==> src/rtl/pipe_pkg.sv <==
// Shared definitions for the inter-stage pipeline register: default widths,
// the NOP encoding inserted as a bubble, and the slot record layout.
package pipe_pkg;

    localparam int DEFAULT_DATA_W = 32;
    localparam int DEFAULT_PC_W   = 32;
    localparam int DEFAULT_CNT_W  = 16;

    // MIPS sll $0,$0,0 encodes as all zeros and is the canonical NOP.
    localparam logic [31:0] NOP_INST_DEFAULT = 32'h0000_0000;

    typedef struct packed {
        logic                      valid;
        logic [DEFAULT_DATA_W-1:0] inst;
        logic [DEFAULT_PC_W-1:0]   pc4;
    } slot_t;

endpackage

==> src/rtl/pipe_slot.sv <==
// One storage slot of the pipeline register: a valid bit plus instruction and
// pc+4 payload. Clearing the slot turns it into a NOP bubble, which is kept
// separate from reset because pc+4 is held on a clear but zeroed on reset.
module pipe_slot
    import pipe_pkg::*;
#(
    parameter int                DATA_W   = DEFAULT_DATA_W,
    parameter int                PC_W     = DEFAULT_PC_W,
    parameter logic [DATA_W-1:0] NOP_INST = DATA_W'(NOP_INST_DEFAULT)
) (
    input  logic              clk,
    input  logic              rst,
    input  logic              load,
    input  logic              clear,
    input  logic [DATA_W-1:0] d_inst,
    input  logic [PC_W-1:0]   d_pc4,
    output logic              q_valid,
    output logic [DATA_W-1:0] q_inst,
    output logic [PC_W-1:0]   q_pc4
);

    // Clear beats load so a kill always wins; pc+4 survives a clear.
    always_ff @(posedge clk or posedge rst) begin
        if (rst) begin
            q_valid <= 1'b0;
            q_inst  <= NOP_INST;
            q_pc4   <= '0;
        end else if (clear) begin
            q_valid <= 1'b0;
            q_inst  <= NOP_INST;
        end else if (load) begin
            q_valid <= 1'b1;
            q_inst  <= d_inst;
            q_pc4   <= d_pc4;
        end
    end

endmodule

==> src/rtl/pipe_stage_reg.sv <==
// Parametrised inter-stage pipeline register with valid/ready handshake,
// flush-to-bubble and a saturating stall-cycle counter.
// Define PIPE_STAGE_SKID_EN to add a second (skid) slot so that in_ready is
// driven from a register and has no combinational path from out_ready.
module pipe_stage_reg
    import pipe_pkg::*;
#(
    parameter int                DATA_W   = DEFAULT_DATA_W,
    parameter int                PC_W     = DEFAULT_PC_W,
    parameter logic [DATA_W-1:0] NOP_INST = DATA_W'(NOP_INST_DEFAULT),
    parameter int                CNT_W    = DEFAULT_CNT_W
) (
    input  logic              clk,
    input  logic              rst,
    input  logic              in_valid,
    output logic              in_ready,
    input  logic [DATA_W-1:0] in_inst,
    input  logic [PC_W-1:0]   in_pc4,
    input  logic              flush,
    output logic              out_valid,
    input  logic              out_ready,
    output logic [DATA_W-1:0] out_inst,
    output logic [PC_W-1:0]   out_pc4,
    output logic [CNT_W-1:0]  stall_cnt
);

    logic              accept;
    logic              consume;
    logic              main_load;
    logic              main_clear;
    logic [DATA_W-1:0] main_d_inst;
    logic [PC_W-1:0]   main_d_pc4;

    assign accept  = in_valid & in_ready;
    assign consume = out_valid & out_ready;

`ifdef PIPE_STAGE_SKID_EN
    logic              skid_valid;
    logic [DATA_W-1:0] skid_inst;
    logic [PC_W-1:0]   skid_pc4;
    logic              skid_load;
    logic              skid_clear;

    // Ready only depends on skid occupancy, so it comes straight from a flop.
    assign in_ready = ~skid_valid;

    // Main is refilled from skid when skid holds the older word, otherwise
    // from the input; skid only catches a word that main cannot take.
    always_comb begin
        main_d_inst = skid_valid ? skid_inst : in_inst;
        main_d_pc4  = skid_valid ? skid_pc4  : in_pc4;
        main_load   = ~flush & (consume ? (skid_valid | accept) : (accept & ~out_valid));
        main_clear  = flush | (consume & ~skid_valid & ~accept);
        skid_load   = ~flush & accept & out_valid & ~consume;
        skid_clear  = flush | (consume & skid_valid);
    end

    pipe_slot #(
        .DATA_W   (DATA_W),
        .PC_W     (PC_W),
        .NOP_INST (NOP_INST)
    ) u_skid (
        .clk     (clk),
        .rst     (rst),
        .load    (skid_load),
        .clear   (skid_clear),
        .d_inst  (in_inst),
        .d_pc4   (in_pc4),
        .q_valid (skid_valid),
        .q_inst  (skid_inst),
        .q_pc4   (skid_pc4)
    );
`else
    // Single slot: accept whenever the slot is empty or is draining this cycle.
    assign in_ready = out_ready | ~out_valid;

    // A flush drops any word accepted on the same edge; a drain with nothing
    // behind it leaves a bubble.
    always_comb begin
        main_d_inst = in_inst;
        main_d_pc4  = in_pc4;
        main_load   = ~flush & accept;
        main_clear  = flush | (consume & ~accept);
    end
`endif

    pipe_slot #(
        .DATA_W   (DATA_W),
        .PC_W     (PC_W),
        .NOP_INST (NOP_INST)
    ) u_main (
        .clk     (clk),
        .rst     (rst),
        .load    (main_load),
        .clear   (main_clear),
        .d_inst  (main_d_inst),
        .d_pc4   (main_d_pc4),
        .q_valid (out_valid),
        .q_inst  (out_inst),
        .q_pc4   (out_pc4)
    );

    // Count cycles a live word waits on downstream; stick at all-ones.
    always_ff @(posedge clk or posedge rst) begin
        if (rst) begin
            stall_cnt <= '0;
        end else if (out_valid && !out_ready && !(&stall_cnt)) begin
            stall_cnt <= stall_cnt + 1'b1;
        end
    end

endmodule

==> config.mk <==
export PLATFORM = ihp-sg13g2
export DESIGN_NAME = pipe_stage_reg
export DESIGN_NICKNAME = d
export VERILOG_FILES = /design/src/rtl/pipe_pkg.sv /design/src/rtl/pipe_slot.sv /design/src/rtl/pipe_stage_reg.sv
export SDC_FILE = /design/constraint.sdc
export NUM_CORES = 1
export LEC_CHECK = 0
export CELL_PAD_IN_SITES_DETAIL_PLACEMENT = 1
export CELL_PAD_IN_SITES_GLOBAL_PLACEMENT = 2
export CORE_UTILIZATION = 43
export DETAILED_ROUTE_END_ITERATION = 6
export DONT_BUFFER_PORTS = 1
export PLACE_DENSITY_LB_ADDON = 0.1
export SYNTH_ARGS = -nofsm -noshare
export SYNTH_HDL_FRONTEND = slang
export SYNTH_HIERARCHICAL = 1
export SYNTH_SLANG_ARGS = --single-unit
==> constraint.sdc <==
create_clock -name clk -period 4.57 [get_ports clk]
set_clock_uncertainty 0.2 [all_clocks]
set_input_delay 0.2285 -clock clk [delete_from_list [all_inputs] [get_ports clk]]
set_output_delay 0.2285 -clock clk [all_outputs]
set_load 0.03 [all_outputs]
==> ihp-sg13g2_excerpts/config.mk <==
# Some lines of ihp-sg13g2/config.mk
# A value set with ?= is a default, which the design's own settings replace.
export DONT_USE_CELLS += \
sg13g2_lgcp_1 \
sg13g2_sighold \
sg13g2_slgcp_1 \
sg13g2_dfrbp_2
export CORE_MARGIN ?= 17.5
export PLACE_DENSITY ?= 0.65
export MIN_ROUTING_LAYER    ?= Metal2
export MAX_ROUTING_LAYER    ?= Metal5
==> ihp-sg13g2_excerpts/tech.lef <==
# Some lines of ihp-sg13g2/lef/sg13g2_tech.lef
LAYER Metal2
  TYPE ROUTING ;
  DIRECTION VERTICAL ;
  PITCH 0.48 ;
  WIDTH 0.20 ;
END Metal2
LAYER Metal3
  TYPE ROUTING ;
  DIRECTION HORIZONTAL ;
  PITCH 0.42 ;
  WIDTH 0.20 ;
END Metal3
LAYER Metal4
  TYPE ROUTING ;
  DIRECTION VERTICAL ;
  PITCH 0.48 ;
  WIDTH 0.20 ;
END Metal4
LAYER Metal5
  TYPE ROUTING ;
  DIRECTION HORIZONTAL ;
  PITCH 0.42 ;
  WIDTH 0.20 ;
END Metal5
# Some lines of ihp-sg13g2/lef/sg13g2_stdcell.lef
SITE CoreSite
  CLASS CORE ;
  SIZE 0.48 BY 3.78 ;
END CoreSite
==> ihp-sg13g2_excerpts/setRC.tcl <==
# Some lines of ihp-sg13g2/setRC.tcl
# kohm/um and pF/um, for estimates until the routed wires are extracted.
set_layer_rc -layer Metal2 -resistance 2.53519E-03 -capacitance 1.69121E-04
set_layer_rc -layer Metal3 -resistance 1.54329E-03 -capacitance 1.82832E-04
set_layer_rc -layer Metal4 -resistance 6.31424E-04 -capacitance 1.66454E-04
set_layer_rc -layer Metal5 -resistance 6.84051E-04 -capacitance 8.57431E-05
set_wire_rc -signal -resistance 2.07259E-03 -capacitance 1.73072E-04
set_wire_rc -clock -resistance 2.48603E-03 -capacitance 1.44812E-04
==> ihp-sg13g2_excerpts/cells.lib <==
/* An excerpt, not the whole library; the values are those that the flow read. It holds, for a
   selection of cell families, the type with the most total area after synthesis of the first run.
   Some cells of the worst setup path after layout of the first run are included. Some of that
   path's arcs have their delay table, in full. Where several tables fit an arc's edges, the slowest
   sets its delay; tables that set no delay on this path are left out. The other tables are samples,
   cut to their first index points. Other cells, attributes and tables are omitted. */
/* ihp-sg13g2/lib/sg13g2_stdcell_typ_1p20V_25C.lib */
library (sg13g2_stdcell_typ_1p20V_25C) {
  delay_model : table_lookup;
  capacitive_load_unit (1,pf);
  leakage_power_unit : "1pW";
  time_unit : "1ns";
  voltage_unit : "1V";
  nom_temperature : 25;
  nom_voltage : 1.2;
  operating_conditions (sg13g2_stdcell_typ_1p20V_25C) {
    process : 1;
    temperature : 25;
    voltage : 1.2;
  }
  lu_table_template (TIMING_DELAY_7x7ds1) {
    variable_1 : input_net_transition;
    variable_2 : total_output_net_capacitance;
  }
  power_lut_template (passive_POWER_7x1ds1) {
    variable_1 : input_transition_time;
  }
  cell (sg13g2_a21oi_1) {
    area : 9.072;
    cell_leakage_power : 114.477;
    pin (Y) {
      direction : "output";
      function : "!((A1*A2)+B1)";
    }
    pin (A1) {
      direction : "input";
      capacitance : 0.00301392;
      rise_capacitance : 0.00298592;
      fall_capacitance : 0.00304192;
    }
    pin (A2) {
      direction : "input";
      capacitance : 0.00304949;
      rise_capacitance : 0.00309582;
      fall_capacitance : 0.00300316;
    }
    pin (B1) {
      direction : "input";
      capacitance : 0.00287829;
      rise_capacitance : 0.0029488;
      fall_capacitance : 0.00280779;
    }
  }
  cell (sg13g2_buf_16) {
    area : 45.36;
    cell_leakage_power : 1385.39;
    pin (X) {
      direction : "output";
      function : "A";
    }
    pin (A) {
      direction : "input";
      capacitance : 0.0170499;
      rise_capacitance : 0.0173358;
      fall_capacitance : 0.016764;
    }
  }
  cell (sg13g2_dfrbpq_1) {
    area : 48.9888;
    cell_leakage_power : 510.516;
    pin (Q) {
      direction : "output";
      function : "IQ";
      timing () {
        related_pin : "CLK";
        timing_sense : non_unate;
        timing_type : rising_edge;
        cell_fall (TIMING_DELAY_7x7ds1) {
          index_1 ("0.0186, 0.0966, 0.174, 0.3294, 0.6408, 1.263, 2.5074");
          index_2 ("0.001, 0.0234, 0.039, 0.0648, 0.108, 0.18, 0.3");
          values ( \
            "0.154285, 0.209118, 0.243731, 0.300859, 0.396453, 0.555453, 0.820278", \
            "0.191894, 0.246853, 0.281603, 0.338701, 0.434144, 0.593605, 0.857955", \
            "0.217177, 0.272107, 0.306819, 0.363899, 0.459339, 0.618299, 0.883161", \
            "0.253708, 0.308658, 0.343414, 0.400468, 0.495945, 0.654813, 0.919667", \
            "0.304544, 0.359502, 0.394272, 0.451322, 0.546755, 0.705678, 0.97054", \
            "0.373717, 0.428682, 0.463415, 0.520528, 0.615938, 0.774976, 1.03977", \
            "0.460282, 0.51517, 0.549932, 0.607023, 0.702482, 0.861511, 1.12629" \
          );
        }
      }
    }
    pin (CLK) {
      direction : "input";
      capacitance : 0.00276968;
      rise_capacitance : 0.00296935;
      fall_capacitance : 0.00253673;
      internal_power () {
        rise_power (passive_POWER_7x1ds1) {
          index_1 ("0.0186, 0.0966");
          values ( \
            "0.0110468, 0.0106605" \
          );
        }
      }
    }
    pin (D) {
      direction : "input";
      capacitance : 0.00141962;
      rise_capacitance : 0.00140953;
      fall_capacitance : 0.00142972;
    }
    pin (RESET_B) {
      direction : "input";
      capacitance : 0.00508666;
      rise_capacitance : 0.00509659;
      fall_capacitance : 0.00507838;
    }
    ff (IQ,IQN) {
      clear : "RESET_B'";
      clocked_on : "CLK";
      next_state : "D";
    }
  }
  cell (sg13g2_mux2_1) {
    area : 18.144;
    cell_leakage_power : 246.339;
    pin (X) {
      direction : "output";
      function : "(!S*A0)+(S*A1)";
      timing () {
        related_pin : "S";
        timing_sense : negative_unate;
        timing_type : combinational;
        when : "(A0 * !A1)";
        cell_fall (TIMING_DELAY_7x7ds1) {
          index_1 ("0.0186, 0.0966, 0.174, 0.3294, 0.6408, 1.263, 2.5074");
          index_2 ("0.001, 0.0234, 0.039, 0.0648, 0.108, 0.18, 0.3");
          values ( \
            "0.138607, 0.204684, 0.240811, 0.299048, 0.395457, 0.555442, 0.821987", \
            "0.171992, 0.237997, 0.274246, 0.332492, 0.428918, 0.58914, 0.855724", \
            "0.193266, 0.259153, 0.295551, 0.353757, 0.450214, 0.610351, 0.876965", \
            "0.223782, 0.289763, 0.326061, 0.384371, 0.480781, 0.640974, 0.90745", \
            "0.268417, 0.334422, 0.370815, 0.429111, 0.525507, 0.685743, 0.952196", \
            "0.330238, 0.396961, 0.433315, 0.491585, 0.588106, 0.748273, 1.01484", \
            "0.412935, 0.481315, 0.517845, 0.576458, 0.672935, 0.833431, 1.0999" \
          );
        }
      }
    }
    pin (A0) {
      direction : "input";
      capacitance : 0.00278055;
      rise_capacitance : 0.00282301;
      fall_capacitance : 0.00273808;
    }
    pin (A1) {
      direction : "input";
      capacitance : 0.00288461;
      rise_capacitance : 0.0029269;
      fall_capacitance : 0.00284232;
    }
    pin (S) {
      direction : "input";
      capacitance : 0.00505031;
      rise_capacitance : 0.00509659;
      fall_capacitance : 0.00500403;
    }
  }
  cell (sg13g2_nand2_1) {
    area : 7.2576;
    cell_leakage_power : 81.2456;
    pin (Y) {
      direction : "output";
      function : "!(A*B)";
    }
    pin (A) {
      direction : "input";
      capacitance : 0.00288593;
      rise_capacitance : 0.00292764;
      fall_capacitance : 0.00284422;
    }
    pin (B) {
      direction : "input";
      capacitance : 0.00297812;
      rise_capacitance : 0.00309603;
      fall_capacitance : 0.0028602;
    }
  }
  cell (sg13g2_nor3_1) {
    area : 9.072;
    pin (Y) {
      direction : "output";
      function : "!(A+B+C)";
      timing () {
        related_pin : "C";
        timing_sense : negative_unate;
        timing_type : combinational;
        cell_rise (TIMING_DELAY_7x7ds1) {
          index_1 ("0.0186, 0.0966, 0.174, 0.3294, 0.6408, 1.263, 2.5074");
          index_2 ("0.001, 0.0234, 0.039, 0.0648, 0.108, 0.18, 0.3");
          values ( \
            "0.05497, 0.255903, 0.392517, 0.618077, 0.995398, 1.62475, 2.67217", \
            "0.079928, 0.28532, 0.42247, 0.648649, 1.02742, 1.6559, 2.70405", \
            "0.0963977, 0.315647, 0.452484, 0.678887, 1.0568, 1.68655, 2.73439", \
            "0.11943, 0.375461, 0.516709, 0.74326, 1.12112, 1.75048, 2.79877", \
            "0.152682, 0.473243, 0.633798, 0.873176, 1.25466, 1.88333, 2.93113", \
            "0.200094, 0.611651, 0.809913, 1.09075, 1.50509, 2.14683, 3.19143", \
            "0.268871, 0.802406, 1.05985, 1.41127, 1.91209, 2.6306, 3.7215" \
          );
        }
      }
    }
    pin (A) {
      direction : "input";
      capacitance : 0.00301098;
      rise_capacitance : 0.00297013;
      fall_capacitance : 0.00305182;
    }
    pin (B) {
      direction : "input";
      capacitance : 0.00302226;
      rise_capacitance : 0.00301265;
      fall_capacitance : 0.00303188;
    }
    pin (C) {
      direction : "input";
      capacitance : 0.00289876;
      rise_capacitance : 0.00297618;
      fall_capacitance : 0.00282134;
    }
  }
}
**Word level (Yosys, flattened, before mapping)**

Index checks and enable logic that the tools add are counted.

- Output and inout port bits: 82
- Bits of input ports: 69
- Logic and storage cells: 26
- Flip-flop bits (word level): 81

- Reductions and logical operators: 7
- Bitwise operators: 10
- Add/sub/neg operators: 1
- Mux-type cells: 4

Operators with widths:

| cell | number |
|---|---|
| $mux 32 | 2 |
| $add 16x1->16 const B | 1 |
| $reduce_and 16->1 | 1 |
| $and 1x1->1 | 4 |
| $not 1->1 | 4 |
| $logic_and 1x1->1 | 2 |
| $logic_not 1->1 | 2 |
| $mux 1 | 2 |
| $or 1x1->1 | 2 |
| $reduce_and 2->1 | 1 |
| $reduce_bool 2->1 | 1 |

**Logic depth before layout (Yosys ltp)**

Gate-level depths: netlist of the first run.

- Word-level depth: 8
- Mapped depth: 8
- Gate-level depth less buffers: 5

**Hierarchy**

The synthesis of the first run kept the hierarchy.

Modules (own cells, without submodules):

| module | seq. area each (um^2) | times used | area each (um^2) | cells an instance |
|---|---|---|---|---|
| pipe_slot | 3184.3 | 1 | 4877.1 | 212 |
| pipe_stage_reg | 783.8 | 1 | 1427.9 | 83 |

**Least setup slack after synthesis of the first run**

Ideal clock, no wire load.

- Kind: reg-to-reg
- Start point: register u_main.q_valid
- End point: register stall_cnt[10]
- Slack: 3135 ps
- Setup time: 126 ps
- Clock period less this slack: 1435 ps
- Required time: 4244 ps
- Buffers on the path: 0
- Cell stages (with the launch flop): 6
- Data arrival time: 1109 ps
- Cell sequence: dfrbpq_1 > nor2b_2 > inv_1 > or3_1 > nor4_1 > xor2_1

- Cells in the longest elaborated chain, start to end: 2

Ends and longest elaborated chain:

| item | RTL line | text |
|---|---|---|
| from (decl) | pipe_slot.sv:17 | `output logic q_valid,` |
| from (signal assigned) | pipe_slot.sv:25 | `q_valid <= 1'b0;` |
| from (signal assigned) | pipe_slot.sv:29 | `q_valid <= 1'b0;` |
| from (signal assigned) | pipe_slot.sv:32 | `q_valid <= 1'b1;` |
| $logic_and 1x1->1 (2 in a row) | pipe_stage_reg.sv:107 | `end else if (out_valid && !out_ready && !(&stall_cnt)) begin` |
| to (signal assigned) | pipe_stage_reg.sv:108 | `stall_cnt <= stall_cnt + 1'b1;` |
| to (decl) | pipe_stage_reg.sv:24 | `output logic [CNT_W-1:0] stall_cnt` |

Every way passes these cells.
A chain may end at the register's enable or synchronous reset.

**Worst setup path in the final report of the first run**

- Start point: register u_main.q_valid
- End point: register u_main.q_pc4[10]

- Elaborated cells on any way between the ends: 10
- Classes of those cells: 9 x bitwise; 1 x reduce/logical

RTL lines:

| item | RTL line | text |
|---|---|---|
| $not 1->1 | pipe_stage_reg.sv:75 | `assign in_ready = out_ready \| ~out_valid;` |
| $or 1x1->1 | pipe_stage_reg.sv:75 |  |
| $and 1x1->1 | pipe_stage_reg.sv:34 | `assign accept = in_valid & in_ready;` |
| $and 1x1->1 | pipe_stage_reg.sv:82 | `main_load = ~flush & accept;` |
| net main_load | pipe_stage_reg.sv:29 | `logic main_load;` |
| $reduce_and 2->1 (no line) | -- |  |
| to (signal assigned) | pipe_slot.sv:34 | `q_pc4 <= d_pc4;` |
| to (decl) | pipe_slot.sv:19 | `output logic [PC_W-1:0] q_pc4` |

The timed path passes the listed nets, and every way through them passes these cells.

**The excerpt's cells in the synthesized netlist of the first run**

Cells by type:

| cell | number | total area (um^2) |
|---|---|---|
| dfrbpq_1 | 81 | 3968.1 |
| mux2_1 | 36 | 653.2 |
| a21oi_1 | 38 | 344.7 |
| nand2_1 | 45 | 326.6 |
| buf_16 | 3 | 136.1 |
| nor3_1 | 6 | 54.4 |
| types not in the excerpt (17) | 86 | 821.9 |
| all cells | 295 | 6305.0 |

**Cell delays on the worst setup path of the routed design of the first run**

Loads are pin plus wire capacitance. Wire resistance can move a delay away from a plain table lookup.

- Kind: reg-to-reg
- Clock arrival at the launching flip-flop: 0.3289 ns

Arcs:

| cell | arc | edge in and out | wire delay to the input (ns) | input transition (ns) | output load (pF) | cell delay (ns) | arrival at the output (ns) |
|---|---|---|---|---|---|---|---|
| dfrbpq_1 | CLK to Q | rise to fall | 0.0000 | 0.0354 | 0.0493 | 0.2742 | 0.6031 |
| nor2b_2 | B_N to Y | fall to fall | 0.0002 | 0.1556 | 0.0179 | 0.1484 | 0.7518 |
| nor3_1 | C to Y | fall to rise | 0.0002 | 0.0468 | 0.0232 | 0.2650 | 1.0170 |
| nor2b_2 | B_N to Y | rise to rise | 0.0003 | 0.3155 | 0.0508 | 0.3239 | 1.3412 |
| buf_1 | A to X | rise to rise | 0.0014 | 0.2327 | 0.0419 | 0.2342 | 1.5768 |
| buf_1 | A to X | rise to rise | 0.0002 | 0.1761 | 0.0507 | 0.2469 | 1.8239 |
| mux2_1 | S to X | rise to fall | 0.0006 | 0.2114 | 0.0038 | 0.2088 | 2.0333 |

- Data arrival time: 2.0334 ns
- Required time: 4.5870 ns
- Slack: 2.5537 ns

==> results of run 1 <==
[state kept, by name, summed over array words and instances, names as in the netlist]
name and cells:
stall_cnt 16, u_main/q_valid 1, u_main/q_pc4 32, u_main/q_inst 32
[metrics by stage]
| step | power, uW | cell area [um^2] | hold WS, ps | worst slack (ps) |
|---|---|---|---|---|
| 5_1_grt | 1905 | 7923 | 52.66 | 2324 |
| 2_1_floorplan | 1296 | 6305 | 129.3 | 2796 |
| 3_5_place_dp | 1333 | 6242 | 141.4 | 2472 |
| 6_report | 1831 | 7923 | 38.68 | 2554 |
| 4_1_cts | 1848 | 7923 | 37.62 | 2498 |
| 3_3_place_gp | 1330 | 6242 | 135.7 | 2567 |
[worst paths after layout]
kind	from	endpoint	slack, ps	cells after the start
setup / recovery	u_main/q_valid$_DFFE_PP0P_	u_main/q_pc4[10]$_DFFE_PP0P_	2550	6
hold / removal	in_valid	u_main/q_valid$_DFFE_PP0P_	40	4
setup reg to reg	u_main/q_valid$_DFFE_PP0P_	u_main/q_pc4[10]$_DFFE_PP0P_	2550	6
hold reg to reg	stall_cnt[8]$_DFFE_PP0P_	stall_cnt[8]$_DFFE_PP0P_	190	1
max in group asynchronous	rst	u_main/q_inst[17]$_DFFE_PP0P_	3050	5
min in group asynchronous	rst	stall_cnt[13]$_DFFE_PP0P_	320	2
[timing repair]
| item | in CTS | in global routing |
|---|---|---|
| resized for setup | 0 | 0 |
| setup endpoints to repair | 0 | 0 |
| hold buffers | 74 | 0 |
| endpoints found under the hold margin | 73 | 0 |
[logic make-up after synthesis]
| kind of cell | Yosys count |
|---|---|
| buffers and inverters | 23 |
| AOI/OAI and AO/OA | 43 |
| xor gates and xnor gates | 6 |
| muxes | 36 |
| and+or+nand+nor | 106 |
| DFF | 81 |
[per-layer routing]
metal	global-route usage	vias to the layer above
Metal1	-	1281
Metal5	0	-
Metal3	0.1188	8
Metal4	0	0
Metal2	0.2019	1173
[power by group through the flow]
| stage | Combinational (uW) | Clock (uW) | Sequential [uW] |
|---|---|---|---|
| CTS | 138 | 483 | 1230 |
| finish | 138 | 471 | 1220 |
| floorplan | 86.7 | 0 | 1210 |
| global placement | 94.6 | 0 | 1240 |
| detailed placement | 97.3 | 0 | 1240 |
| global route | 153 | 518 | 1230 |
[layout by cell type (no fill, tap or decap), types with 3 or more instances in the layout]
master / n
a21oi_1: 38
buf_1: 28
buf_8: 16
dfrbpq_1: 81
dlygate4sd3_1: 74
inv_1: 23
mux2_1: 36
nand2_1: 45
nand2b_1: 33
nand3_1: 5
nor2_1: 7
nor3_1: 6
o21ai_1: 5
xnor2_1: 3
xor2_1: 3
[critical path, delay by kind of cell (launching register included)]
family	cells	cell delay, ps
simple gates	3	730
buf+inv	2	480
flops	1	270
mux	1	210
[final cells by class]
cell class                 instances  area share
multi-input combinational        191      0.2558
inverter                           8    0.005496
clock inverter                    15     0.01030
timing repair buffer             102      0.1782
sequential                        81      0.5008
clock buffer                      17     0.04946
==> impl_results.md, run 1 <==
* Metal4 routed WL at 13 um
* Tapcell count at 0
* Remaining routing DRC violations at 0
* Most frequent cells after synthesis: dfrbpq_1 (81), nand2_1 (45), a21oi_1 (38), mux2_1 (36), nand2b_1 (33)
* CP max stage cell: nor2b_2
* Max Slew Vio Count at 0
* Net Sw Frac at 0.2150
* Fmax at 496.0 MHz
* Post-synthesis simple-gate area fraction at 0.1422
* Crit path largest cell delay at 320 ps
* Worst setup SP type: flip-flop
* Die Footprint at 24360 um^2
* Root buffer cell: buf_4
* Final non-filler cell total at 414
* Iter 0 DRT Violations at 81
* Worst skew pair latency at 330 ps
* WL per Instance at 33.47 um
* Most common cell in the netlist: dfrbpq_1
* Max-fanout violation count at 1
* Synth cell types at 23
* Initial core utilization at 0.4466
* Post-layout minimum cycle time at 2016 ps
* Leak at 0.4151 uW
* Cell taking the most area after synthesis: dfrbpq_1
* Final nets at 470
* Clk slew on worst S/H paths at 40 ps
* Dpl hpwl at 9.981 mm
* CP Class: reg -> reg
* Vias in the first global route at 2708
* First-pass DRT Iterations at 4
* Largest net degree at the start of global routing at 17
* Cell Rows at 31
* Share of layout cells above drive strength 1 at 0.04831
* Clock sink count at 81
* Core Area at 14120 um^2
* Sw Pwr at 393.7 uW
* Area delta synth->final at 25.67%
* Bufs on Longest Clock Path at 2
* Pint at 1437 uW
* Critical Path RT at 4590 ps
* Sequential Power Share at 0.667
* Cells after synthesis at 295
* GRT Resource Usage Total at 0.07783
* Top sig layer: Metal4
* Routed Metal3 length at 5.919 mm
* Status: complete, but fails checks
* Cells after DPL at 308
* Chip height at 156.1 um
* Die width at 156.1 um
* ANT nets after route at 0
* Mux contribution to synthesized area at 0.1036
* I/O Buffers at 0
* Mapped Area at 6305 um^2
* Xor and xnor area share after synthesis at 0.01381
* Vias per cell at 5.947
* Post-synth top area share at 0.6294
* Combinational share of power at 0.075
* Sequential share of the synthesized area at 0.6294
* RSZ-0062 raised after global routing: no
* TritonCTS Buffers at 17
* Ys flop type: dfrbpq_1
* N_diodes at 0
* Final wirelength at 13.86 mm
* Remaining Overflow, GRT at 0
* FF/Latch Area at 3968 um^2
* Rel. slew slack at 0.8593
* DRT Metal2 WL at 7.925 mm
* Tcrit/Tclk final at 0.4412
* Setup TNS at 0 ps
* Area of the multi-input gates at 2027 um^2
* Main combinational cell family by area after synthesis: simple AND/OR/NAND/NOR gates
* Clock Power Share at 0.257
* I/O Pins at 151
* Worst-path cell chain: nor2b_2 > nor3_1 > nor2b_2 > buf_1 > buf_1 > mux2_1
* Post-CTS Setup Bufs at 0
* Maximum vdd drop at 3.116 mV
* Kind of end point of the critical path: flip-flop
* MaxCap Viol Count at 0
* Fill cells at 837
* Worst-Margin Slew at 352.9 ps
* Failing checks: fanout limit
* CTS tree: done
* FF+latch count, synth at 81
* Final GP Congestion at 0.5212
* Layout Utilization at 0.5612
* Total of warnings raised by yosys at 4
* Synth Area per Inst at 21.37 um^2
* Via count at 2462
* Final hold vios at 0
* Compound-cell area share of the yosys netlist at 0.06187
* Synth Net Count at 364
* Setup violators final at 0
* Worst EP arrival at 2030 ps
* H-tree depth at 4
* Hold WC Path Type: in -> reg
* Synth area leaders: dfrbpq_1 (63%), mux2_1 (10%), a21oi_1 (5.5%), nand2_1 (5.2%), nand2b_1 (4.7%)
* Cell Pwr Density at 231.1 nW/um^2
* Initial antenna violation count at 0
* First-pass GRT wire length at 20.65 mm
* Top fanout value on the critical path at 8
Note: power is estimated with default switching activity, not from simulation.
==> inputs of run 2 (changes only) <==
- CORE_UTILIZATION: 43 -> 36
- clock period: 4.57 -> 1.65 ns (I/O delays scaled with it)
==> run 2 against run 1 <==
Effect of this change:
- global-route usage shrank 0.58 points
- largest power group unchanged
- via count increased by 3.9%
- the flow still finishes with violations (fanout limit)
- highest routed layer unchanged
- maximum frequency grew 37%
- routed wire length grew 6.7%
- hold slack lost 8.3 ps
- die area rose by 15%
- cell count is 7.0% higher
- clock power increased to 2.8 times the previous value
- flip-flop and latch count is the same
- register-to-register slack lost 2400 ps
- non-clock buffer count grew 29
==> impl_results.md, run 2 (same netlist as run 1, synthesis figures left out) <==
* Status: complete, but fails checks (unchanged)
* Failing checks: fanout limit (unchanged)
* Tcrit/Tclk final at 0.8946 (was 0.4412)
* Root buffer cell: buf_4 (unchanged)
* Die width at 167.3 um (was 156.1 um)
* I/O Buffers at 0 (unchanged)
* Setup violators final at 0 (unchanged)
* Worst Reg-to-Reg Cells at 5 (was 6)
* CP Class: reg -> reg (unchanged)
* GRT Resource Usage Total at 0.07202 (was 0.07783)
* Sequential Power Share at 0.640 (was 0.667)
* RSZ-0062 raised after global routing: no (unchanged)
* Core Area at 16960 um^2 (was 14120 um^2)
* CP delay by family, top: simple AND/OR/NAND/NOR gates (unchanged)
* Cell Pwr Density at 628.7 nW/um^2 (was 231.1 nW/um^2)
* Post-layout minimum cycle time at 1476 ps (was 2016 ps)
* Dpl hpwl at 10.65 mm (was 9.981 mm)
* Fmax at 677.5 MHz (was 496.0 MHz)
* Buf+Inv Stages, Crit Path at 1 (was 2)
* Worst EP arrival at 1490 ps (was 2030 ps)
* Final GP Congestion at 0.5202 (was 0.5212)
* Cells after DPL at 335 (was 308)
* Bufs on Longest Clock Path at 2 (unchanged)
* First-pass GRT wire length at 21.91 mm (was 20.65 mm)
* Worst setup SP type: flip-flop (unchanged)
* Final worst slack at 173.9 ps (was 2554 ps)
* Critical path's most frequent cell: nor2b_2
* Most common cell after layout, fill and taps aside: dfrbpq_1 (unchanged)
* ANT nets after route at 0 (unchanged)
* Crit path largest cell delay at 290 ps (was 320 ps)
* Combinational share of power at 0.102 (was 0.075)
* Pint at 4005 uW (was 1437 uW)
* Top fanout value on the critical path at 8 (unchanged)
* Via count at 2558 (was 2462)
* Tapcell count at 0 (unchanged)
* Commonest cells after routing, fill and taps aside: dfrbpq_1 (81), dlygate4sd3_1 (76), buf_1 (49) (was dfrbpq_1 (81), dlygate4sd3_1 (74), nand2_1 (45))
* Clock Power Share at 0.258 (was 0.257)
* Iter 0 DRT Violations at 63 (was 81)
* Worst-Margin Slew at 340.4 ps (was 352.9 ps)
* Worst-path cell chain: nor2b_2 > nor3_1 > nor2b_2 > buf_2 > mux2_1 (was nor2b_2 > nor3_1 > nor2b_2 > buf_1 > buf_1 > mux2_1)
* Worst skew pair latency at 330 ps (about the same)
* H-tree depth at 4 (unchanged)
* Final hold vios at 0 (unchanged)
* Final wirelength at 14.78 mm (was 13.86 mm)
* Largest registers: u_main/q_inst x32, u_main/q_pc4 x32, stall_cnt x16 (unchanged)
* MaxCap Viol Count at 0 (unchanged)
* N_diodes at 0 (unchanged)
* I/O Pins at 151 (unchanged)
* Cell Rows at 34 (was 31)
* Crit path depth at 5 (was 6)
* Remaining Overflow, GRT at 0 (unchanged)
* Max Slew Vio Count at 0 (unchanged)
* Leak at 0.5721 uW (was 0.4151 uW)
* Final non-filler cell total at 443 (was 414)
* Maximum vdd drop at 5.283 mV (was 3.116 mV)
* WL per Instance at 33.37 um (was 33.47 um)
* CP max stage cell: nor2b_2 (unchanged)
* Initial core utilization at 0.3717 (was 0.4466)
* Largest net degree at the start of global routing at 17 (unchanged)
* TritonCTS Buffers at 17 (unchanged)
* Area delta synth->final at 29.47% (was 25.67%)
* First-pass DRT Iterations at 4 (unchanged)
* Net Sw Frac at 0.2196 (was 0.2150)
* Rel. slew slack at 0.8643 (was 0.8593)
* Worst hold path stage count at 3 (was 4)
* Pre-CTS WS at 117.0 ps (was 2472 ps)
* Worst hold slack at 30.38 ps (was 38.68 ps)
* Share of layout cells above drive strength 1 at 0.05869 (was 0.04831)
* Vias per cell at 5.774 (was 5.947)
* Setup TNS at 0 ps (unchanged)
* Kind of end point of the critical path: flip-flop (unchanged)
* Chip height at 167.3 um (was 156.1 um)
* Post-CTS Setup Bufs at 0 (unchanged)
* Max-fanout violation count at 1 (unchanged)
* Die Footprint at 28000 um^2 (was 24360 um^2)
* Remaining routing DRC violations at 0 (unchanged)
* Pwr Total at 5132 uW (was 1831 uW)
* Sw Pwr at 1127 uW (was 393.7 uW)
* CTS tree: done (unchanged)
* Clock sink count at 81 (unchanged)
* Vias in the first global route at 2807 (was 2708)
* Hold WC Path Type: in -> reg (unchanged)
* Final nets at 499 (was 470)
* Clk slew on worst S/H paths at 30 ps (was 40 ps)
* Initial antenna violation count at 0 (unchanged)
* Critical Path RT at 1660 ps (was 4590 ps)
## run 2: changes by cell type in the layout (fill, tap and decap cells not counted), sizes merged
| cell | delta |
|---|---|
| buf | +27 |
| dlygate4sd3 | +2 |
## run 2: worst paths after layout
check                           slack, ps                       endpoint                  startpoint
worst min-delay path                   30  u_main/q_inst[12]$_DFFE_PP0P_                 in_inst[12]
worst max register to register        170    u_main/q_pc4[3]$_DFFE_PP0P_  u_main/q_valid$_DFFE_PP0P_
max in group asynchronous             520    u_main/q_pc4[5]$_DFFE_PP0P_                         rst
worst min register to register        190       stall_cnt[0]$_DFFE_PP0P_    stall_cnt[0]$_DFFE_PP0P_
min in group asynchronous             130      stall_cnt[11]$_DFFE_PP0P_                         rst
worst max-delay path                  170    u_main/q_pc4[3]$_DFFE_PP0P_  u_main/q_valid$_DFFE_PP0P_
## run 2: per-stage QoR
stage	util	area, um^2
floorplan	-	6305
global placement	0.3798	6443
detailed placement	0.3798	6443
CTS	0.4799	8141
global route	0.4812	8163
finish	0.4812	8163
## run 2: final cells by class
type | count | area (um^2)
clock inverters | 15 | 81.65
fillers | 1087 | 8802
clock buffers | 17 | 391.9
repair buffers | 131 | 1651
flip-flops and latches | 81 | 3968
multi-input cells | 191 | 2027
inverters | 8 | 43.55
## run 2: repair_timing
item	4_1_cts	5_1_grt
hold buffers	75	1
hold endpoints to repair	95	1
resized for setup	0	3
setup endpoints to repair	0	2
## run 2: layer usage
metal / up-vias / GRT usage / share of wire / wire (um)
Metal5: - / 0 / 0 / 0
Metal4: 0 / 0 / 0.0074 / 110
Metal3: 17 / 0.1041 / 0.41 / 6114
Metal2: 1205 / 0.1947 / 0.58 / 8555
Metal1: 1336 / - / - / -
## run 2: worst min-delay path, stage by stage
cell           delay, ps
dlygate4sd3_1        360
nand2_1               40
a21oi_1               50
## run 2: power by group through the flow
stage | Clock (uW) | Sequential [uW] | Combinational [uW]
floorplan | 0 | 3350 | 240
global placement | 0 | 3320 | 404
detailed placement | 0 | 3320 | 408
CTS | 1370 | 3290 | 525
global route | 1440 | 3310 | 572
finish | 1320 | 3290 | 524
==> inputs of run 3 (changes only) <==
- SYNTH_HIERARCHICAL: 1 -> not set
==> run 3 against run 2 <==
Effect of this change:
- the flow still finishes with violations (fanout limit)
- clock power barely moved
- hold slack improved by 3.5 ps
- cell count fell by 9.0%
- global-route usage rose by 0.092 points
- maximum frequency down 0.66%
- die area fell by 4.9%
- routed wire length down 5.3%
- register-to-register slack barely moved
- sequential share of layout area increased by 2.2 points
- combinational power decreased by 9.9%
- flip-flop and latch count is the same
- first-iteration DRC count rose by 16%
- critical endpoint is now u_main.q_pc4[26]$_DFFE_PP0P_
==> impl_results.md, run 3 <==
* Mapped Area at 5919 um^2 (was 6305 um^2)
* Worst-path cell chain: nor2b_2 > nor3_1 > buf_1 > buf_1 > mux2_1 (was nor2b_2 > nor3_1 > nor2b_2 > buf_2 > mux2_1)
* Synth cell types at 26 (was 23)
* Synth Net Count at 328 (was 364)
* Post-synth top area share at 0.6706 (was 0.6294)
* Ys flop type: dfrbpq_1 (unchanged)
* Vias in the first global route at 2624 (was 2807)
* Crit path depth at 5 (unchanged)
* Cts repair resizes at 0 (unchanged)
* Setup TNS at 0 ps (unchanged)
* Max-fanout violation count at 1 (unchanged)
* Placement Cell Area at 6202 um^2 (was 6443 um^2)
* Rel. slew slack at 0.8686 (was 0.8643)
* Vias per cell at 5.896 (was 5.774)
* Cell taking the most area after synthesis: dfrbpq_1 (unchanged)
* Fmax at 673.0 MHz (was 677.5 MHz)
* Kind of end point of the critical path: flip-flop (unchanged)
* Synth Area per Inst at 22.85 um^2 (was 21.37 um^2)
* Top fanout value on the critical path at 8 (unchanged)
* Root buffer cell: buf_4 (unchanged)
* R2r endpoint: u_main.q_pc4[26]$_DFFE_PP0P_ (was u_main/q_pc4[3]$_DFFE_PP0P_)
* TritonCTS Buffers at 17 (unchanged)
* Critical path's most frequent cell: buf_1 (was nor2b_2)
* Core Area at 15930 um^2 (was 16960 um^2)
* Dpl hpwl at 9.950 mm (was 10.65 mm)
* Area delta synth->final at 32.07% (was 29.47%)
* Buf+Inv Stages, Crit Path at 2 (was 1)
* Leak at 0.5367 uW (was 0.5721 uW)
* Cell Rows at 33 (was 34)
* Die Footprint at 26640 um^2 (was 28000 um^2)
* Final hold vios at 0 (unchanged)
* Share of layout cells above drive strength 1 at 0.06452 (was 0.05869)
* I/O Buffers at 0 (unchanged)
* CTS tree: done (unchanged)
* Area of the multi-input gates at 1655 um^2 (was 2027 um^2)
* Bufs on Longest Clock Path at 2 (unchanged)
* Fill cells at 976 (was 1087)
* Most frequent cells after synthesis: dfrbpq_1 (81), inv_1 (34), mux2_1 (33), a22oi_1 (32), a21oi_1 (11) (was dfrbpq_1 (81), nand2_1 (45), a21oi_1 (38), mux2_1 (36), nand2b_1 (33))
* MaxCap Viol Count at 0 (unchanged)
* FF/Latch Area at 3968 um^2 (unchanged)
* Setup violators final at 0 (unchanged)
* I/O Pins at 151 (unchanged)
* Sequential share of the synthesized area at 0.6706 (was 0.6294)
* Largest net degree at the start of global routing at 17 (unchanged)
* Largest registers: u_main.q_inst x32, u_main.q_pc4 x32, stall_cnt x16 (was u_main/q_inst x32, u_main/q_pc4 x32, stall_cnt x16)
* Maximum vdd drop at 7.934 mV (was 5.283 mV)
* Worst hold slack at 33.84 ps (was 30.38 ps)
* CP delay by family, top: buffers and inverters (was simple AND/OR/NAND/NOR gates)
* Initial core utilization at 0.3716 (was 0.3717)
* Chip height at 163.2 um (was 167.3 um)
* Crit path to: u_main.q_pc4[26]$_DFFE_PP0P_ (was u_main/q_pc4[3]$_DFFE_PP0P_)
* H-tree depth at 4 (unchanged)
* Hold WC Path Type: in -> reg (unchanged)
* Post-layout minimum cycle time at 1486 ps (was 1476 ps)
* Most common cell in the netlist: dfrbpq_1 (unchanged)
* Remaining Overflow, GRT at 0 (unchanged)
* Failing checks: fanout limit (unchanged)
* Worst R2R Start: u_main.q_valid$_DFFE_PP0P_ (was u_main/q_valid$_DFFE_PP0P_)
* Most common cell after layout, fill and taps aside: dfrbpq_1 (unchanged)
* Layout Utilization at 0.4908 (was 0.4812)
* CP max stage cell: buf_1 (was nor2b_2)
* Cells after synthesis at 259 (was 295)
* Initial antenna violation count at 0 (unchanged)
* WL per Instance at 34.72 um (was 33.37 um)
* Flop-to-flop setup slack at 160 ps (was 170 ps)
* Clk slew on worst S/H paths at 30 ps (about the same)
* ANT nets after route at 0 (unchanged)
* Synth area leaders: dfrbpq_1 (67%), mux2_1 (10%), a22oi_1 (5.9%), inv_1 (3.1%), xnor2_1 (1.7%) (was dfrbpq_1 (63%), mux2_1 (10%), a21oi_1 (5.5%), nand2_1 (5.2%), nand2b_1 (4.7%))
* Final GP Congestion at 0.5594 (was 0.5202)
* Post-route cell area at 7816 um^2 (was 8163 um^2)
* Final nets at 459 (was 499)
* FF+latch count, synth at 81 (unchanged)
* Crit path largest cell delay at 250 ps (was 290 ps)
* Die width at 163.2 um (was 167.3 um)
* Total of warnings raised by yosys at 1 (was 4)
* Remaining routing DRC violations at 0 (unchanged)
* First-pass GRT wire length at 20.63 mm (was 21.91 mm)
* Worst setup SP type: flip-flop (unchanged)
* Worst EP arrival at 1500 ps (was 1490 ps)
* RSZ-0062 raised after global routing: no (unchanged)
* Critical Path RT at 1660 ps (about the same)
* Status: complete, but fails checks (unchanged)
* Worst skew pair latency at 330 ps (about the same)
* Worst-Margin Slew at 329.5 ps (was 340.4 ps)
* GRT Resource Usage Total at 0.07294 (was 0.07202)
* Final wirelength at 13.99 mm (was 14.78 mm)
* First-pass DRT Iterations at 4 (unchanged)
* Iter 0 DRT Violations at 73 (was 63)
* Max Slew Vio Count at 0 (unchanged)
* Clock sink count at 81 (unchanged)
* Tcrit/Tclk final at 0.9006 (was 0.8946)
* Crit path from: u_main.q_valid$_DFFE_PP0P_ (was u_main/q_valid$_DFFE_PP0P_)
* CP Class: reg -> reg (unchanged)
* Via count at 2376 (was 2558)
* Commonest cells after routing, fill and taps aside: dfrbpq_1 (81), dlygate4sd3_1 (69), buf_1 (51) (was dfrbpq_1 (81), dlygate4sd3_1 (76), buf_1 (49))
* Tapcell count at 0 (unchanged)
* Cell Pwr Density at 637.1 nW/um^2 (was 628.7 nW/um^2)
* N_diodes at 0 (unchanged)
* Worst Reg-to-Reg Cells at 5 (unchanged)
run 3: power breakdown:
part	internal (uW)	switching (uW)	total, uW
registers	2940	276	3220
logic	236	235	472
clock network	758	534	1290
run 3: through the flow:
| stage | setup slack (ps) | std cells | total power, uW |
|---|---|---|---|
| after floorplan | 230.6 | 259 | 3464 |
| after global placement | 254.8 | 300 | 3605 |
| after detailed placement | 186.4 | 300 | 3610 |
| after CTS | 29.72 | 401 | 5027 |
| after global routing | 31.76 | 403 | 5173 |
| final | 164.1 | 403 | 4980 |
run 3: final cells by class:
| cell class | count | area share |
|---|---|---|
| sequential | 81 | 0.5077 |
| multi-input combinational | 132 | 0.2117 |
| timing repair buffer | 124 | 0.1961 |
| clock buffer | 17 | 0.05014 |
| inverter | 34 | 0.02391 |
| clock inverter | 15 | 0.01045 |
run 3: worst register-to-register path: cells and delay by family, from the launching register on:
kind / cells / stage delay, ps
buffers and inverters: 2 / 480
and+or+nand+nor: 2 / 280
DFF: 1 / 190
muxes: 1 / 210
run 3: kinds of logic after synthesis:
kind of cell	after synthesis	synth area share
AND/OR/NAND/NOR	44	0.07635
XOR/XNOR	8	0.01962
flip-flops	81	0.6706
multiplexers	33	0.1012
AO/OA/AOI/OAI	47	0.08228
buffers and inverters	46	0.04998
run 3: worst min path at each step:
| stage | from | end | slack (ps) | cells after the start |
|---|---|---|---|---|
| after floorplan | flush | u_main.q_inst[28]$_DFFE_PP0P_ | -60 | 1 |
| after global placement | flush | u_main.q_valid$_DFFE_PP0P_ | -60 | 1 |
| after detailed placement | flush | u_main.q_valid$_DFFE_PP0P_ | -50 | 1 |
| after CTS | in_pc4[16] | u_main.q_pc4[16]$_DFFE_PP0P_ | 20 | 2 |
| after global routing | in_pc4[16] | u_main.q_pc4[16]$_DFFE_PP0P_ | 9 | 2 |
| final | in_pc4[17] | u_main.q_pc4[17]$_DFFE_PP0P_ | 30 | 2 |
run 3: timing repair:
action,CTS,global route
endpoints found under the setup margin,0,1
hold buffers,69,1
setup buffers,0,2
endpoints found under the hold margin,81,1
run 3: per-layer routing:
metal / wire [um] / GRT usage / up-vias
Metal5: 0 / 0 / -
Metal4: 102 / 0 / 0
Metal3: 6357 / 0.1179 / 19
Metal2: 7534 / 0.1805 / 1103
Metal1: - / - / 1254
